--- src/rtl/seven_seg_pkg.sv ---
// Shared constants and types for the seven-segment display blocks.
// Segment codes are active-low a..g; the dp bit is appended separately.
package seven_seg_pkg;

  localparam logic [6:0] SEG_0    = 7'b0000001;
  localparam logic [6:0] SEG_1    = 7'b1001111;
  localparam logic [6:0] SEG_2    = 7'b0010010;
  localparam logic [6:0] SEG_3    = 7'b0000110;
  localparam logic [6:0] SEG_4    = 7'b1001100;
  localparam logic [6:0] SEG_5    = 7'b0100100;
  localparam logic [6:0] SEG_6    = 7'b0100000;
  localparam logic [6:0] SEG_7    = 7'b0001111;
  localparam logic [6:0] SEG_8    = 7'b0000000;
  localparam logic [6:0] SEG_9    = 7'b0001100;
  localparam logic [6:0] SEG_DASH = 7'b1111110;

  localparam logic [7:0] SEG_OFF = 8'hFF;
  localparam logic [3:0] EN_OFF  = 4'b1111;

  typedef enum logic {
    ST_BLANK,
    ST_DRIVE
  } scan_state_e;

endpackage

--- src/rtl/bcd_to_seg7.sv ---
// BCD nibble + dp + blank to an active-low {a..g, dp} segment code.
// Non-decimal nibbles show a dash; blanking keeps the dp honoured.
module bcd_to_seg7
  import seven_seg_pkg::*;
(
  input  logic [3:0] nib,
  input  logic       dp,
  input  logic       blank,
  output logic [7:0] seg
);

  logic [6:0] code;

  always_comb begin
    code = SEG_DASH;
    unique case (nib)
      4'd0:    code = SEG_0;
      4'd1:    code = SEG_1;
      4'd2:    code = SEG_2;
      4'd3:    code = SEG_3;
      4'd4:    code = SEG_4;
      4'd5:    code = SEG_5;
      4'd6:    code = SEG_6;
      4'd7:    code = SEG_7;
      4'd8:    code = SEG_8;
      4'd9:    code = SEG_9;
      default: code = SEG_DASH;
    endcase
    seg = {blank ? 7'h7F : code, ~dp};
  end

endmodule

--- src/rtl/seven_seg_scan_ctrl.sv ---
// Four-digit multiplexed scan controller with a pending load buffer
// that commits at frame boundaries and blank gaps between digits.
module seven_seg_scan_ctrl
  import seven_seg_pkg::*;
#(
  parameter int DIGIT_TICKS = 50000,
  parameter int BLANK_TICKS = 500,
  parameter int CNT_W       = 16
) (
  input  logic        clock,
  input  logic        reset_n,
  input  logic        run,
  input  logic        lzb,
  input  logic        load_valid,
  output logic        load_ready,
  input  logic [15:0] load_digits,
  input  logic [3:0]  load_dp,
  output logic [3:0]  enable,
  output logic [7:0]  sevenseg,
  output logic        frame_done
);

  localparam logic [CNT_W-1:0] D_LAST = CNT_W'(DIGIT_TICKS - 1);
  localparam logic [CNT_W-1:0] B_LAST = CNT_W'(BLANK_TICKS - 1);

  scan_state_e state_q, state_d;
  logic [1:0]       dig_q, dig_d;
  logic [CNT_W-1:0] cnt_q, cnt_d;
  logic [15:0]      act_dig_q, act_dig_d;
  logic [3:0]       act_dp_q, act_dp_d;
  logic [15:0]      pend_dig_q, pend_dig_d;
  logic [3:0]       pend_dp_q, pend_dp_d;
  logic             pending_q, pending_d;
  logic [3:0]       en_q, en_d;
  logic [7:0]       seg_q, seg_d;
  logic             fd_q, fd_d;

  logic       commit;
  logic [3:0] nib;
  logic       dp_sel;
  logic       blank;
  logic       z3, z2, z1;
  logic [7:0] dec_seg;

  assign load_ready = ~pending_q;
  assign enable     = en_q;
  assign sevenseg   = seg_q;
  assign frame_done = fd_q;

  assign nib    = act_dig_q[{dig_q, 2'b00} +: 4];
  assign dp_sel = act_dp_q[dig_q];
  assign z3     = (act_dig_q[15:12] == 4'd0);
  assign z2     = (act_dig_q[11:8] == 4'd0);
  assign z1     = (act_dig_q[7:4] == 4'd0);

  // Blanking cascades down from the most significant digit.
  always_comb begin
    blank = 1'b0;
    unique case (dig_q)
      2'd3:    blank = lzb & z3;
      2'd2:    blank = lzb & z3 & z2;
      2'd1:    blank = lzb & z3 & z2 & z1;
      default: blank = 1'b0;
    endcase
  end

  bcd_to_seg7 u_dec (
    .nib   (nib),
    .dp    (dp_sel),
    .blank (blank),
    .seg   (dec_seg)
  );

  always_comb begin
    state_d    = state_q;
    dig_d      = dig_q;
    cnt_d      = cnt_q;
    act_dig_d  = act_dig_q;
    act_dp_d   = act_dp_q;
    pend_dig_d = pend_dig_q;
    pend_dp_d  = pend_dp_q;
    pending_d  = pending_q;
    en_d       = en_q;
    seg_d      = seg_q;
    fd_d       = 1'b0;
    commit     = 1'b0;

    if (!run) begin
      state_d = ST_BLANK;
      dig_d   = 2'd0;
      cnt_d   = '0;
      en_d    = EN_OFF;
      seg_d   = SEG_OFF;
      commit  = pending_q;
    end else begin
      unique case (state_q)
        ST_BLANK: begin
          if (cnt_q == B_LAST) begin
            state_d = ST_DRIVE;
            cnt_d   = '0;
            en_d    = ~(4'b0001 << dig_q);
            seg_d   = dec_seg;
          end else begin
            cnt_d = cnt_q + 1'b1;
          end
        end
        ST_DRIVE: begin
          if (cnt_q == D_LAST) begin
            state_d = ST_BLANK;
            cnt_d   = '0;
            dig_d   = dig_q + 2'd1;
            en_d    = EN_OFF;
            seg_d   = SEG_OFF;
            if (dig_q == 2'd3) begin
              fd_d   = 1'b1;
              commit = pending_q;
            end
          end else begin
            cnt_d = cnt_q + 1'b1;
          end
        end
        default: state_d = ST_BLANK;
      endcase
    end

    // Commit needs pending set, a load needs it clear: never both.
    if (commit) begin
      act_dig_d = pend_dig_q;
      act_dp_d  = pend_dp_q;
      pending_d = 1'b0;
    end
    if (load_valid && !pending_q) begin
      pend_dig_d = load_digits;
      pend_dp_d  = load_dp;
      pending_d  = 1'b1;
    end
  end

  always_ff @(posedge clock or negedge reset_n) begin
    if (!reset_n) begin
      state_q    <= ST_BLANK;
      dig_q      <= 2'd0;
      cnt_q      <= '0;
      act_dig_q  <= '0;
      act_dp_q   <= '0;
      pend_dig_q <= '0;
      pend_dp_q  <= '0;
      pending_q  <= 1'b0;
      en_q       <= EN_OFF;
      seg_q      <= SEG_OFF;
      fd_q       <= 1'b0;
    end else begin
      state_q    <= state_d;
      dig_q      <= dig_d;
      cnt_q      <= cnt_d;
      act_dig_q  <= act_dig_d;
      act_dp_q   <= act_dp_d;
      pend_dig_q <= pend_dig_d;
      pend_dp_q  <= pend_dp_d;
      pending_q  <= pending_d;
      en_q       <= en_d;
      seg_q      <= seg_d;
      fd_q       <= fd_d;
    end
  end

endmodule

--- config.mk ---
export PLATFORM = ihp-sg13g2
export DESIGN_NAME = seven_seg_scan_ctrl
export DESIGN_NICKNAME = d
export VERILOG_FILES = /design/src/rtl/seven_seg_pkg.sv /design/src/rtl/bcd_to_seg7.sv /design/src/rtl/seven_seg_scan_ctrl.sv
export SDC_FILE = /design/constraint.sdc
export NUM_CORES = 1
export LEC_CHECK = 0
export BUFFER_PORTS_ARGS = -buffer_cell sg13g2_buf_2
export CORE_MARGIN = 20
export CORE_UTILIZATION = 40
export DETAILED_ROUTE_END_ITERATION = 8
export PLACE_DENSITY = 0.69
export SETUP_SLACK_MARGIN = 0.15
export SLEW_MARGIN = 20
export SYNTH_ARGS = -nofsm -noshare
export SYNTH_HDL_FRONTEND = slang
export SYNTH_SLANG_ARGS = --single-unit
--- constraint.sdc ---
create_clock -name clock -period 1.26 [get_ports clock]
set_input_delay 0.063 -clock clock [delete_from_list [all_inputs] [get_ports clock]]
set_output_delay 0.063 -clock clock [all_outputs]
set_load 0.01 [all_outputs]
# Word-level counts from Yosys, hierarchy flattened
# Memory sizes are Yosys's and may differ from the RTL's.
# Cells that the tools add are included.
[op_classes]
addsub = 2
magnitude_cmp = 1
n_eq_ne = 9
shift = 2
muxes = 33
n_bitwise = 7
reduce_logical = 8
[ops]
columns = ["cell", "count"]
rows = [
  ["$mux 16", 3],
  ["$pmux 16 s2", 1],
  ["$mux 8", 3],
  ["$add 16x1->16 const B", 1],
  ["$eq 16x16->1 const B", 1],
  ["$eq 16x9->1 const B", 1],
  ["$pmux 8 s2", 1],
  ["$shiftx 16x5->4", 1],
  ["$mux 1", 14],
  ["$logic_not 4->1", 3],
  ["$mux 4", 3],
  ["$pmux 4 s2", 1],
  ["$mux 7", 1],
  ["$mux 2", 3],
  ["$eq 2x2->1 const B", 2],
  ["$ne 2x1->1 const B", 2],
  ["$not 4->4", 1],
  ["$reduce_and 2->1", 2],
  ["$shl 1x2->4 const A", 1],
  ["$and 1x1->1", 3],
  ["$lt 2x3->1 const B", 1],
  ["$ne 3x2->1 const B", 1],
  ["$ne 3x3->1 const B", 1],
  ["$not 1->1", 3],
  ["other kinds (8)", 8],
]
[totals]
reg_bits = 73
romBits = 112
inputBits = 25
memories = 1
[memory_table]
columns = ["memory", "words", "width", "read_ports", "rd_ports_with_merged_regs", "wr", "line", "text"]
rows = [
  ["(no name shown)", 16, 7, 1, 0, 0, "bcd_to_seg7.sv:16", "unique case (nib)"],
]

# Logic depth before layout (Yosys ltp)
# Gate-level depths: netlist of the first run.
[depth]
ltp_word = 9
ltp_mapped = 8
depth_no_buf = 6

# Modules after synthesis
# From an unflattened synthesis of the first run, not the netlist that was laid out.
[hier_totals]
cells_unflattened = 313
hier_area_um2 = 6332.2
[modules_own_cells]
columns = ["module", "instances", "cells_each", "area_each_um2", "seq_area_each_um2"]
rows = [
  ["seven_seg_scan_ctrl", 1, 277, 5973.0, 3576.2],
  ["bcd_to_seg7", 1, 36, 359.3, 0.0],
]

# Least setup slack after synthesis of the first run
# Ideal clock, no wire load.
[synth_timing]
path_kind = "reg2reg"
from = "reg cnt_q[14]"
to = "reg act_dig_q[14]"
setup_time_ns = 0.122
arrival_time_ns = 1.247
required_ns = 1.138
slack_ns = -0.109
stages_incl_launch_ff = 9
path_buffers = 2
synth_period_minus_slack_ns = 1.369
cell_sequence = "dfrbpq_1 -> nand4_1 -> nor4_2 -> nand4_1 -> nand2_2 -> and2_1 -> buf_8 -> buf_16 -> mux2_1"
[synth_via]
elab_chain_len = 4
[synth_lines]
columns = ["element", "line", "text"]
rows = [
  ["from (decl)", "seven_seg_scan_ctrl.sv:28", "logic [CNT_W-1:0] cnt_q, cnt_d;"],
  ["from (signal assigned)", "seven_seg_scan_ctrl.sv:155", "cnt_q <= cnt_d;"],
  ["$eq 16x16->1", "seven_seg_scan_ctrl.sv:108", "if (cnt_q == D_LAST) begin"],
  ["$mux 1", "seven_seg_scan_ctrl.sv:108", ""],
  ["$mux 1", "seven_seg_scan_ctrl.sv:96", "unique case (state_q)"],
  ["$mux 1", "seven_seg_scan_ctrl.sv:88", "if (!run) begin"],
  ["to (signal assigned)", "seven_seg_scan_ctrl.sv:156", "act_dig_q <= act_dig_d;"],
  ["to (decl)", "seven_seg_scan_ctrl.sv:29", "logic [15:0] act_dig_q, act_dig_d;"],
]
# No other way between the ends.
# A chain may end at the register's enable or synchronous reset.

# Worst setup path after layout of the first run
[layout_timing]
from = "reg cnt_q[14]"
to = "reg seg_q[6] (netlist: sevenseg[6])"
[layout_via]
elab_chain_len = 3
elab_cells_between_ends = 5
[layout_lines]
columns = ["element", "line", "text"]
rows = [
  ["$eq 16x9->1 / $eq 16x16->1 (equally long branches)", "seven_seg_scan_ctrl.sv:98, seven_seg_scan_ctrl.sv:108", ""],
  ["$ne 3x3->1 (no source line) / $ne 3x2->1 (equally long branches)", "n/a", ""],
  ["$reduce_and 2->1 (no source line) (*)", "n/a", ""],
  ["to (signal assigned)", "seven_seg_scan_ctrl.sv:162", "seg_q <= seg_d;"],
  ["to (decl)", "seven_seg_scan_ctrl.sv:35", "logic [7:0] seg_q, seg_d;"],
]
# Mark *: on every way between the ends. The rest lies on a longest branch, timed or not.

==> results.sh, run 1 <==
export IMPL_status="finished with violations"
export IMPL_violations="fanout limit, setup timing"
export IMPL_grt_use_total=0.05342
export IMPL_antenna_found_initial=0
export IMPL_fin_crit_ns=1.328
export IMPL_rows=32
export IMPL_first_iter_violations=155
export IMPL_synth_area_um2=6120
export IMPL_finalCritPeriodShare=1.054
export IMPL_overflow=0
export IMPL_grt_max_degree=17
export IMPL_stdcell_area_um2=8016
export IMPL_startpoint_type="register"
export IMPL_slew_violations=0
export IMPL_hold_viol=0
export IMPL_cts_max_path_buffers=2
export IMPL_yosys_area_top_type="dfrbpq_1"
export IMPL_synth_seq_area_share=0.5843
export IMPL_worst_slew_pin_slew_ns=0.3212
export IMPL_fp_dieArea_um2=26790
export IMPL_syn_inst=280
export IMPL_power_density_nw_per_um2=832.8
export IMPL_synth_top_cell_area_share=0.5843
export IMPL_synth_nets=305
export IMPL_cts_tree="done"
export IMPL_critPathMaxFanout=8
export IMPL_required_ns=1.48
export IMPL_crit_slowest_cell="dfrbpq_2"
export IMPL_port_buffers=38
export IMPL_cp_end_kind="register"
export IMPL_grt_setup_unrepaired="true"
export IMPL_ant_nets=0
export IMPL_well_tap_count=0
export IMPL_cts_sinks=73
export IMPL_path_common_cell="nand4_1"
export IMPL_synth_cell_type_count=32
export IMPL_hpwl_um=7165
export IMPL_pin_count=39
export IMPL_vias=2435
export IMPL_diodes=0
export IMPL_avgSynthCellArea_um2=21.86
export IMPL_drv_fanout=1
export IMPL_path_clk_slew_ns=0.04
export IMPL_areaGrowthSynthToFinish_pct=30.98
export IMPL_via_per_inst=5.547
export IMPL_drt_wirelength_per_cell_um=22.88
export IMPL_place_area_um2=6786
export IMPL_grt_pass1_vias=2592
export IMPL_max_stage_delay_ns=0.19
export IMPL_start_util=0.4101
export IMPL_finalClockSkew_ns=0.005748
export IMPL_firstDrtPassIters=4
export IMPL_layout_drive_gt1_share=0.2620
export IMPL_ys_warn_count=1
export IMPL_fmax_mhz=753.3
export IMPL_final_nets=451
export IMPL_finalSetupViolCount=39
export IMPL_timing_slew_headroom=0.8719
export IMPL_grt_pass1_wl_um=15670
export IMPL_synth_area_top_cells="dfrbpq_1 (58%), mux2_1 (13%), mux4_1 (3.1%), nor2_1 (3.1%), xor2_1 (2.6%)"
export IMPL_leakage_uw=0.4941
export IMPL_insertion_delay_ns=0.34
export IMPL_fin_util=0.5372
export IMPL_drc_errors=0
export IMPL_drt_total_wl_um=10050
export IMPL_cts_root_buffer="buf_4"
export IMPL_dieWidth_um=163.7
export IMPL_coreArea_um2=14920
export IMPL_setup_ws_ns=-0.06756
export IMPL_hp_class="primary input to register"
export IMPL_dp_cells=361
export IMPL_r2r_slack_ns=-0.07
export IMPL_die_height_um=163.7
export IMPL_n_fill_cell=777
export IMPL_cts_buffers=17
export IMPL_crit_chain="nand4_1, nor4_2, nand4_1, buf_1, buf_2, nand3_1, buf_8, mux2_1"
export IMPL_crit_type="register to register"
export IMPL_ys_ff_latch=73
export IMPL_gp_congestion=0.4976
export IMPL_fin_cells=439
export IMPL_max_cap_violations=0
export IMPL_htreeDepth=4
export IMPL_ir_drop_uv=8732
export IMPL_power_total_uw=6675
export IMPL_arrival_ns=1.55
[logic make-up (layout without fill, tap and decap cells)]
kind of cell           after synthesis  after routing  synth area share
AND/OR/NAND/NOR                     87             87            0.1296
XOR/XNOR                            19             19           0.04506
AO/OA/AOI/OAI                       21             21           0.03142
flip-flops                          73             73            0.5843
buffers and inverters               31            190           0.04773
multiplexers                        49             49            0.1619
[critical path, delay by kind of cell, from the launching register on]
kind                   cells  cell delay [ns]
flip-flops                 1             0.19
AND/OR/NAND/NOR            4             0.57
buffers and inverters      3             0.31
multiplexers               1             0.15
[cell usage after synthesis]
cell	n
nor3_1	4
buf_4	1
nand2_1	15
and3_1	1
xor2_1	11
a21oi_1	9
buf_1	5
dfrbpq_1	73
mux4_1	5
nand3b_1	3
o21ai_1	11
nor2_1	26
nor4_1	4
nor4_2	3
and2_2	1
xnor2_1	8
buf_8	1
and2_1	4
nand2_2	1
buf_16	2
or2_1	2
nand4_1	4
nor2_2	1
and4_1	1
nor2b_1	2
mux2_1	43
mux2_2	1
nand3_1	13
inv_1	20
nand2b_1	2
a22oi_1	1
buf_2	2
[timing repair]
action / CTS / global route
setup buffers: 16 / 7
hold endpoints to repair: 27 / 0
setup endpoints to repair: 43 / 50
pin swaps: 13 / 10
hold buffers: 23 / 0
gates resized for setup: 19 / 15
[power breakdown]
group	total, uW	switching, uW	internal, uW
Clock	1690	649	1050
Sequential	4050	220	3830
Combinational	934	347	586
Total	6680	1220	5460
[cells in the final DEF (no fill, tap or decap), drive strengths merged, types with 2 or more instances in the layout]
cell type,n
buf,140
dfrbpq,73
mux2,44
inv,27
nor2,27
dlygate4sd3,23
nand2,16
nand3,13
xor2,11
o21ai,11
a21oi,9
xnor2,8
nor4,7
mux4,5
and2,5
nand4,4
nor3,4
nand3b,3
or2,2
nand2b,2
nor2b,2
[state kept, by name, summed over array words and instances, names as in the netlist]
register	flops
act_dig_q	16
enable	4
pend_dig_q	16
dig_q	2
state_q	1
frame_done	1
pend_dp_q	4
sevenseg	8
cnt_q	16
act_dp_q	4
pending_q	1
[through the flow]
step	setup TNS (ns)	worst slack [ns]	hold slack, ns
global placement	-0.08601	-0.02526	0.2525
finish	-1.292	-0.06756	0.2073
CTS	-0.4462	-0.04668	0.1846
detailed placement	-1.141	-0.07875	0.2523
global route	-4.121	-0.1489	0.2158
floorplan	-1.054	-0.05540	0.1600
[area by class of cell]
class                           instances  area (um^2)  share of cell area
Clock buffer                           25        450.0             0.05613
Clock inverter                          7        38.10            0.004753
Inverter                               20        108.9             0.01358
Multi-Input combinational cell        176         2330              0.2906
Sequential cell                        73         3589              0.4477
Timing Repair Buffer                  138         1501              0.1872
[worst paths after layout]
check                                 start     endpoint  depth (start not counted)
worst min-delay path                    lzb  sevenseg[3]                          7
worst max register to register    cnt_q[14]  sevenseg[6]                          8
worst max-delay path              cnt_q[14]  sevenseg[6]                          8
min in group asynchronous           reset_n    cnt_q[14]                          2
max in group asynchronous           reset_n  sevenseg[4]                          4
worst min register to register  sevenseg[3]  sevenseg[3]                          2
[routing by layer]
| layer | track usage | share of wire | vias to the layer above | routed length, um |
|---|---|---|---|---|
| Metal4 | 0 | 0.0094 | 0 | 94 |
| Metal5 | 0 | 0 | - | 0 |
| Metal1 | - | - | 1339 | - |
| Metal2 | 0.1339 | 0.54 | 1072 | 5450 |
| Metal3 | 0.08542 | 0.45 | 24 | 4500 |
(Power assumes the default switching activity.)
==> run 2, diff against run 1 <==
--- a/config.mk
+++ b/config.mk
@@ -10,6 +10,7 @@
 export CORE_UTILIZATION = 40
 export DETAILED_ROUTE_END_ITERATION = 8
 export PLACE_DENSITY = 0.69
+export RECOVER_POWER = 100
 export SETUP_SLACK_MARGIN = 0.15
 export SLEW_MARGIN = 20
 export SYNTH_ARGS = -nofsm -noshare
==> run 2 against run 1 <==
The run still ends with fanout limit, setup timing unresolved. Total power decreased by 0.33%. Sequential share of layout area rose by 0.31 points. Register-to-register slack about the same. Flip-flop and latch count did not move. First-iteration DRC count shrank 1.3%. Final area is 0.75% lower. Fmax about the same. Via count shrank 0.62%. Final cell count stayed put. Critical endpoint unchanged.
==> results.sh, run 2 (same netlist as run 1, synthesis figures left out) <==
export IMPL_status="finished with violations"
export IMPL_violations="fanout limit, setup timing"
export IMPL_die_height_um=163.7
export IMPL_metal4_length_um=82
export IMPL_drt_total_wl_um=10020
export IMPL_grt_use_total=0.05342
export IMPL_coreArea_um2=14920
export IMPL_hold_end="sevenseg[3]"
export IMPL_max_stage_delay_ns=0.19
export IMPL_cts_buffers=17
export IMPL_r2r_slack_ns=-0.07
export IMPL_start_util=0.4101
export IMPL_dieWidth_um=163.7
export IMPL_fp_dieArea_um2=26790
export IMPL_hold_viol=0
export IMPL_cts_sinks=73
export IMPL_place_area_um2=6786
export IMPL_metal2_length_um=5463
export IMPL_cts_tree="done"
export IMPL_fin_crit_ns=1.328
export IMPL_areaGrowthSynthToFinish_pct=30.00
export IMPL_crit_type="register to register"
export IMPL_antenna_found_initial=0
export IMPL_slew_violations=0
export IMPL_firstDrtPassIters=4
export IMPL_layout_common_cells="buf_1 (78), dfrbpq_1 (67), mux2_1 (43)"
export IMPL_path_common_cell="nand4_1"
export IMPL_final_nets=451
export IMPL_leakage_uw=0.4955
export IMPL_htreeDepth=4
export IMPL_well_tap_count=0
export IMPL_timing_slew_headroom=0.8916
export IMPL_grt_pass1_wl_um=15670
export IMPL_use_metal2=0.1339
export IMPL_hp_class="primary input to register"
export IMPL_max_cap_violations=0
export IMPL_gr_max_usage_layer="Metal2"
export IMPL_grt_max_degree=17
export IMPL_fmax_mhz=752.9
export IMPL_startpoint_type="register"
export IMPL_fin_util=0.5332
export IMPL_ir_drop_uv=8249
export IMPL_routed_wl_metal3_um=4472
export IMPL_via_per_inst=5.513
export IMPL_gp_congestion=0.4976
export IMPL_worst_slew_pin_slew_ns=0.2718
export IMPL_diodes=0
export IMPL_drt_wirelength_per_cell_um=22.82
export IMPL_insertion_delay_ns=0.34
export IMPL_grt_pass1_vias=2592
export IMPL_arrival_ns=1.55
export IMPL_ff2ff_path_depth=8
export IMPL_power_total_uw=6653
export IMPL_vias=2420
export IMPL_setup_ws_ns=-0.06819
export IMPL_drv_fanout=1
export IMPL_layout_drive_gt1_share=0.2118
export IMPL_cts_max_path_buffers=2
export IMPL_layout_commonest_cell="buf_1"
export IMPL_finalCritPeriodShare=1.054
export IMPL_power_density_nw_per_um2=836.2
export IMPL_required_ns=1.48
export IMPL_metal3_usage=0.08542
export IMPL_crit_chain="nand4_1, nor4_2, nand4_1, buf_1, buf_2, nand3_1, buf_8, mux2_1"
export IMPL_crit_slowest_cell="dfrbpq_2"
export IMPL_drc_errors=0
export IMPL_tns_ns=-1.340
export IMPL_rows=32
export IMPL_overflow=0
export IMPL_worstReg2RegEnd="sevenseg[6]"
export IMPL_hold_depth=7
export IMPL_reg_top3="act_dig_q x16, cnt_q x16, pend_dig_q x16"
export IMPL_finalSetupViolCount=40
export IMPL_port_buffers=38
export IMPL_grt_setup_unrepaired="true"
export IMPL_finalClockSkew_ns=0.006109
export IMPL_pin_count=39
export IMPL_cp_end_kind="register"
export IMPL_path_clk_slew_ns=0.04
export IMPL_r2r_start="cnt_q[14]"
export IMPL_cts_root_buffer="buf_4"
export IMPL_hpwl_um=7165
export IMPL_place_ws_ns=-0.07875
export IMPL_gr_usage_metal4=0
export IMPL_min_from="lzb"
export IMPL_ant_nets=0
export IMPL_stdcell_area_um2=7956
export IMPL_first_iter_violations=153
export IMPL_critPathMaxFanout=8
[run 2: cell count changes in the layout (fill, tap and decap cells not counted)]
cell / before / now
buf_1: 57 / 78
dfrbpq_2: 7 / 6
dfrbpq_1: 66 / 67
buf_8: 27 / 26
buf_4: 3 / 2
buf_2: 53 / 34
[run 2: how the worst max path moves through the flow]
stage,from,end,slack (ns)
floorplan,cnt_q[14],act_dig_q[14],-0.06
global placement,cnt_q[10],act_dig_q[4],-0.03
detailed placement,cnt_q[14],act_dig_q[4],-0.08
CTS,cnt_q[14],act_dig_q[4],-0.05
global route,cnt_q[14],cnt_q[14],-0.15
finish,cnt_q[14],sevenseg[6],-0.07
[run 2: power by group]
| part | internal, uW | switching [uW] |
|---|---|---|
| clock network | 1050 | 653 |
| logic | 563 | 344 |
| registers | 3830 | 221 |
[run 2: worst max-delay path: cells and delay by family (launching register included)]
family                 cells  cell delay (ns)
muxes                      1             0.15
DFF                        1             0.19
buffers and inverters      3             0.31
and+or+nand+nor            4             0.58
[run 2: per-stage QoR]
step | instances | hold slack [ns]
2_1_floorplan | 280 | 0.1600
3_3_place_gp | 361 | 0.2525
3_5_place_dp | 361 | 0.2523
4_1_cts | 432 | 0.1846
5_1_grt | 439 | 0.2158
6_report | 439 | 0.2079
[run 2: what timing repair did]
action,in CTS,in global routing
setup buffers,16,7
hold buffers,23,0
endpoints found under the hold margin,27,0
pin swaps,13,10
gates resized for setup,19,15
endpoints found under the setup margin,43,50
[run 2: cell type report]
class                           instances  area [um^2]
Fill cell                             785         6965
Multi-Input combinational cell        176         2330
Clock buffer                           25        450.0
Clock inverter                          7        38.10
Timing Repair Buffer                  138         1442
Inverter                               20        108.9
Sequential cell                        73         3587
[run 2: routing by layer]
metal | part of all wire | up-vias
Metal1 | - | 1340
Metal2 | 0.55 | 1057
Metal3 | 0.45 | 23
Metal4 | 0.0082 | 0
Metal5 | 0 | -
==> run 3, diff against run 2 <==
--- a/config.mk
+++ b/config.mk
@@ -5,6 +5,7 @@
 export SDC_FILE = /design/constraint.sdc
 export NUM_CORES = 1
 export LEC_CHECK = 0
+export ABC_AREA = 1
 export BUFFER_PORTS_ARGS = -buffer_cell sg13g2_buf_2
 export CORE_MARGIN = 20
 export CORE_UTILIZATION = 40
==> run 3 against run 2 <==
The run ends with fanout limit unresolved. Clock skew fell by 0.0013 ns. Fmax rose by 6.7%. Count of clock-buffer cells in the layout did not move. Synthesized cell count rose by 27%. Sequential share of layout area fell by 0.62 points. Non-clock buffer count rose by 16. Clock power barely moved.
==> results.sh, run 3 <==
export IMPL_status="finished with violations"
export IMPL_violations="fanout limit"
export IMPL_synth_area_um2=6024
export IMPL_grt_use_total=0.05846
export IMPL_switching_share=0.2031
export IMPL_antenna_found_initial=0
export IMPL_yosys_area_top_type="dfrbpq_1"
export IMPL_tns_ns=0
export IMPL_layout_commonest_cell="buf_1"
export IMPL_leakage_uw=0.4466
export IMPL_fp_dieArea_um2=26480
export IMPL_yosys_cell_count_top_type="dfrbpq_1"
export IMPL_insertion_delay_ns=0.33
export IMPL_fmax_mhz=803.0
export IMPL_grt_pass1_vias=2887
export IMPL_ys_ff_latch=73
export IMPL_areaGrowthSynthToFinish_pct=34.34
export IMPL_well_tap_count=0
export IMPL_reg_top3="act_dig_q x16, cnt_q x16, pend_dig_q x16"
export IMPL_ys_flop_type="dfrbpq_1"
export IMPL_arrival_ns=1.45
export IMPL_timing_slew_headroom=0.8992
export IMPL_cp_end_kind="register"
export IMPL_cts_tree="done"
export IMPL_drt_total_wl_um=11100
export IMPL_htreeDepth=4
export IMPL_finalClockSkew_ns=0.004798
export IMPL_gp_congestion=0.5131
export IMPL_avgSynthCellArea_um2=16.97
export IMPL_cts_max_path_buffers=2
export IMPL_synth_cell_type_count=26
export IMPL_via_per_inst=5.326
export IMPL_hpwl_um=7941
export IMPL_pwr_share_comb=0.167
export IMPL_multi_input_area_um2=2150
export IMPL_overflow=0
export IMPL_layout_drive_gt1_share=0.2060
export IMPL_drt_wirelength_per_cell_um=20.78
export IMPL_finalCritPeriodShare=0.9883
export IMPL_whs_ns=0.2781
export IMPL_fin_util=0.5642
export IMPL_hold_viol=0
export IMPL_layout_common_cells="buf_1 (86), dfrbpq_1 (61), inv_1 (59)"
export IMPL_cts_sinks=73
export IMPL_n_fill_cell=763
export IMPL_p_seq_frac=0.601
export IMPL_port_buffers=38
export IMPL_firstDrtPassIters=4
export IMPL_grt_pass1_wl_um=17770
export IMPL_metal4_length_um=343
export IMPL_hp_class="primary input to register"
export IMPL_final_nets=546
export IMPL_coreArea_um2=14340
export IMPL_seqCellArea_um2=3598
export IMPL_path_clk_slew_ns=0.03
export IMPL_p_int_uw=5772
export IMPL_start_util=0.4200
export IMPL_ys_warn_count=1
export IMPL_syn_inst=355
export IMPL_dieWidth_um=162.7
export IMPL_cts_buffers=17
export IMPL_fin_crit_ns=1.245
export IMPL_vias=2844
export IMPL_worst_slew_pin_slew_ns=0.2527
export IMPL_synth_top_cell_area_share=0.5937
export IMPL_drc_errors=0
export IMPL_diodes=0
export IMPL_die_height_um=162.7
export IMPL_ant_nets=0
export IMPL_crit_type="register to register"
export IMPL_synth_nets=380
export IMPL_switchingPower_uw=1471
export IMPL_slew_violations=0
export IMPL_startpoint_type="register"
export IMPL_power_density_nw_per_um2=895.0
export IMPL_pin_count=39
export IMPL_pwr_share_clk=0.231
export IMPL_finalSetupViolCount=0
export IMPL_first_iter_violations=148
export IMPL_grt_max_degree=17
export IMPL_synth_common_cells="dfrbpq_1 (73), inv_1 (56), nand2_1 (43)"
export IMPL_metal2_length_um=6209
export IMPL_required_ns=1.47
export IMPL_ir_drop_uv=23180
export IMPL_synth_area_top_cells="dfrbpq_1 (59%), nand2_1 (5.2%), mux2_1 (5.1%), inv_1 (5.1%), o21ai_1 (5.0%)"
export IMPL_max_cap_violations=0
export IMPL_drv_fanout=1
export IMPL_grt_setup_unrepaired="true"
export IMPL_cts_root_buffer="buf_4"
export IMPL_critPathMaxFanout=4
export IMPL_synth_seq_area_share=0.5937
export IMPL_rows=31
export IMPL_routed_wl_metal3_um=4543
## run 3: changes by cell type after synthesis, moves of 12 or more
cell / change
inv_1: +36
mux2_1: -26
nor3_1: +12
nor2_1: +15
o21ai_1: +22
nand2_1: +28
## run 3: layout make-up
type / count / area share
clock buffer: 25 / 0.05561
clock inverter: 7 / 0.004709
inverter: 57 / 0.03991
multi-input combinational: 218 / 0.2657
sequential: 73 / 0.4446
timing repair buffer: 154 / 0.1895
## run 3: timing repair
action / 4_1_cts / 5_1_grt
endpoints found under the setup margin: 41 / 50
pin swaps: 8 / 16
setup buffers: 26 / 10
endpoints found under the hold margin: 27 / 0
hold buffers: 24 / 0
resized for setup: 25 / 24
## run 3: routing by layer
metal	vias to the layer above	part of all wire	global-route usage
Metal1	1571	-	-
Metal2	1223	0.56	0.1509
Metal4	0	0.031	0
Metal3	50	0.41	0.09022
Metal5	-	0	0
## run 3: cells by family (layout without fill, tap and decap cells)
group,count (synthesis),after routing,share of synthesized area
simple gates,140,140,0.1967
xor+xnor,3,3,0.007229
flops,73,73,0.5937
compound gates,58,58,0.08883
buf+inv,64,243,0.06235
mux,17,17,0.05121
## run 3: worst paths after layout
check	startpoint	to	slack (ns)	cells past startpoint
max in group asynchronous	reset_n	cnt_q[8]	0.34	4
worst max-delay path	cnt_q[0]	cnt_q[14]	0.01	9
worst min-delay path	load_digits[11]	pend_dig_q[11]	0.28	4
min in group asynchronous	reset_n	pend_dig_q[13]	0.37	2
worst min register to register	pend_dig_q[14]	pend_dig_q[14]	0.29	2
worst max register to register	cnt_q[0]	cnt_q[14]	0.01	9
## run 3: power groups by stage
| stage | registers [uW] | logic (uW) | clock network, uW |
|---|---|---|---|
| 4_1_cts | 4370 | 1190 | 1720 |
| 3_5_place_dp | 4400 | 1090 | 0 |
| 5_1_grt | 4420 | 1370 | 1810 |
| 2_1_floorplan | 4290 | 782 | 0 |
| 3_3_place_gp | 4390 | 1060 | 0 |
| 6_report | 4350 | 1210 | 1680 |
## run 3: metrics by stage
step | std cells | cell area (um^2) | worst slack, ns | total power [uW]
finish | 534 | 8092 | 0.01470 | 7243
global placement | 442 | 6750 | 0.02245 | 5447
detailed placement | 442 | 6750 | -0.02707 | 5488
global route | 534 | 8092 | -0.08101 | 7589
CTS | 524 | 7920 | 0.01423 | 7273
floorplan | 355 | 6038 | 0.03552 | 5071
## run 3: worst max-delay path, cell delays in order (launching register included)
cell	delay (ns)
dfrbpq_2	0.19
nand2_2	0.06
nor3_2	0.12
buf_2	0.12
nand4_1	0.10
buf_2	0.12
nor4_2	0.18
and2_1	0.15
nor2_2	0.04
nor2_2	0.05
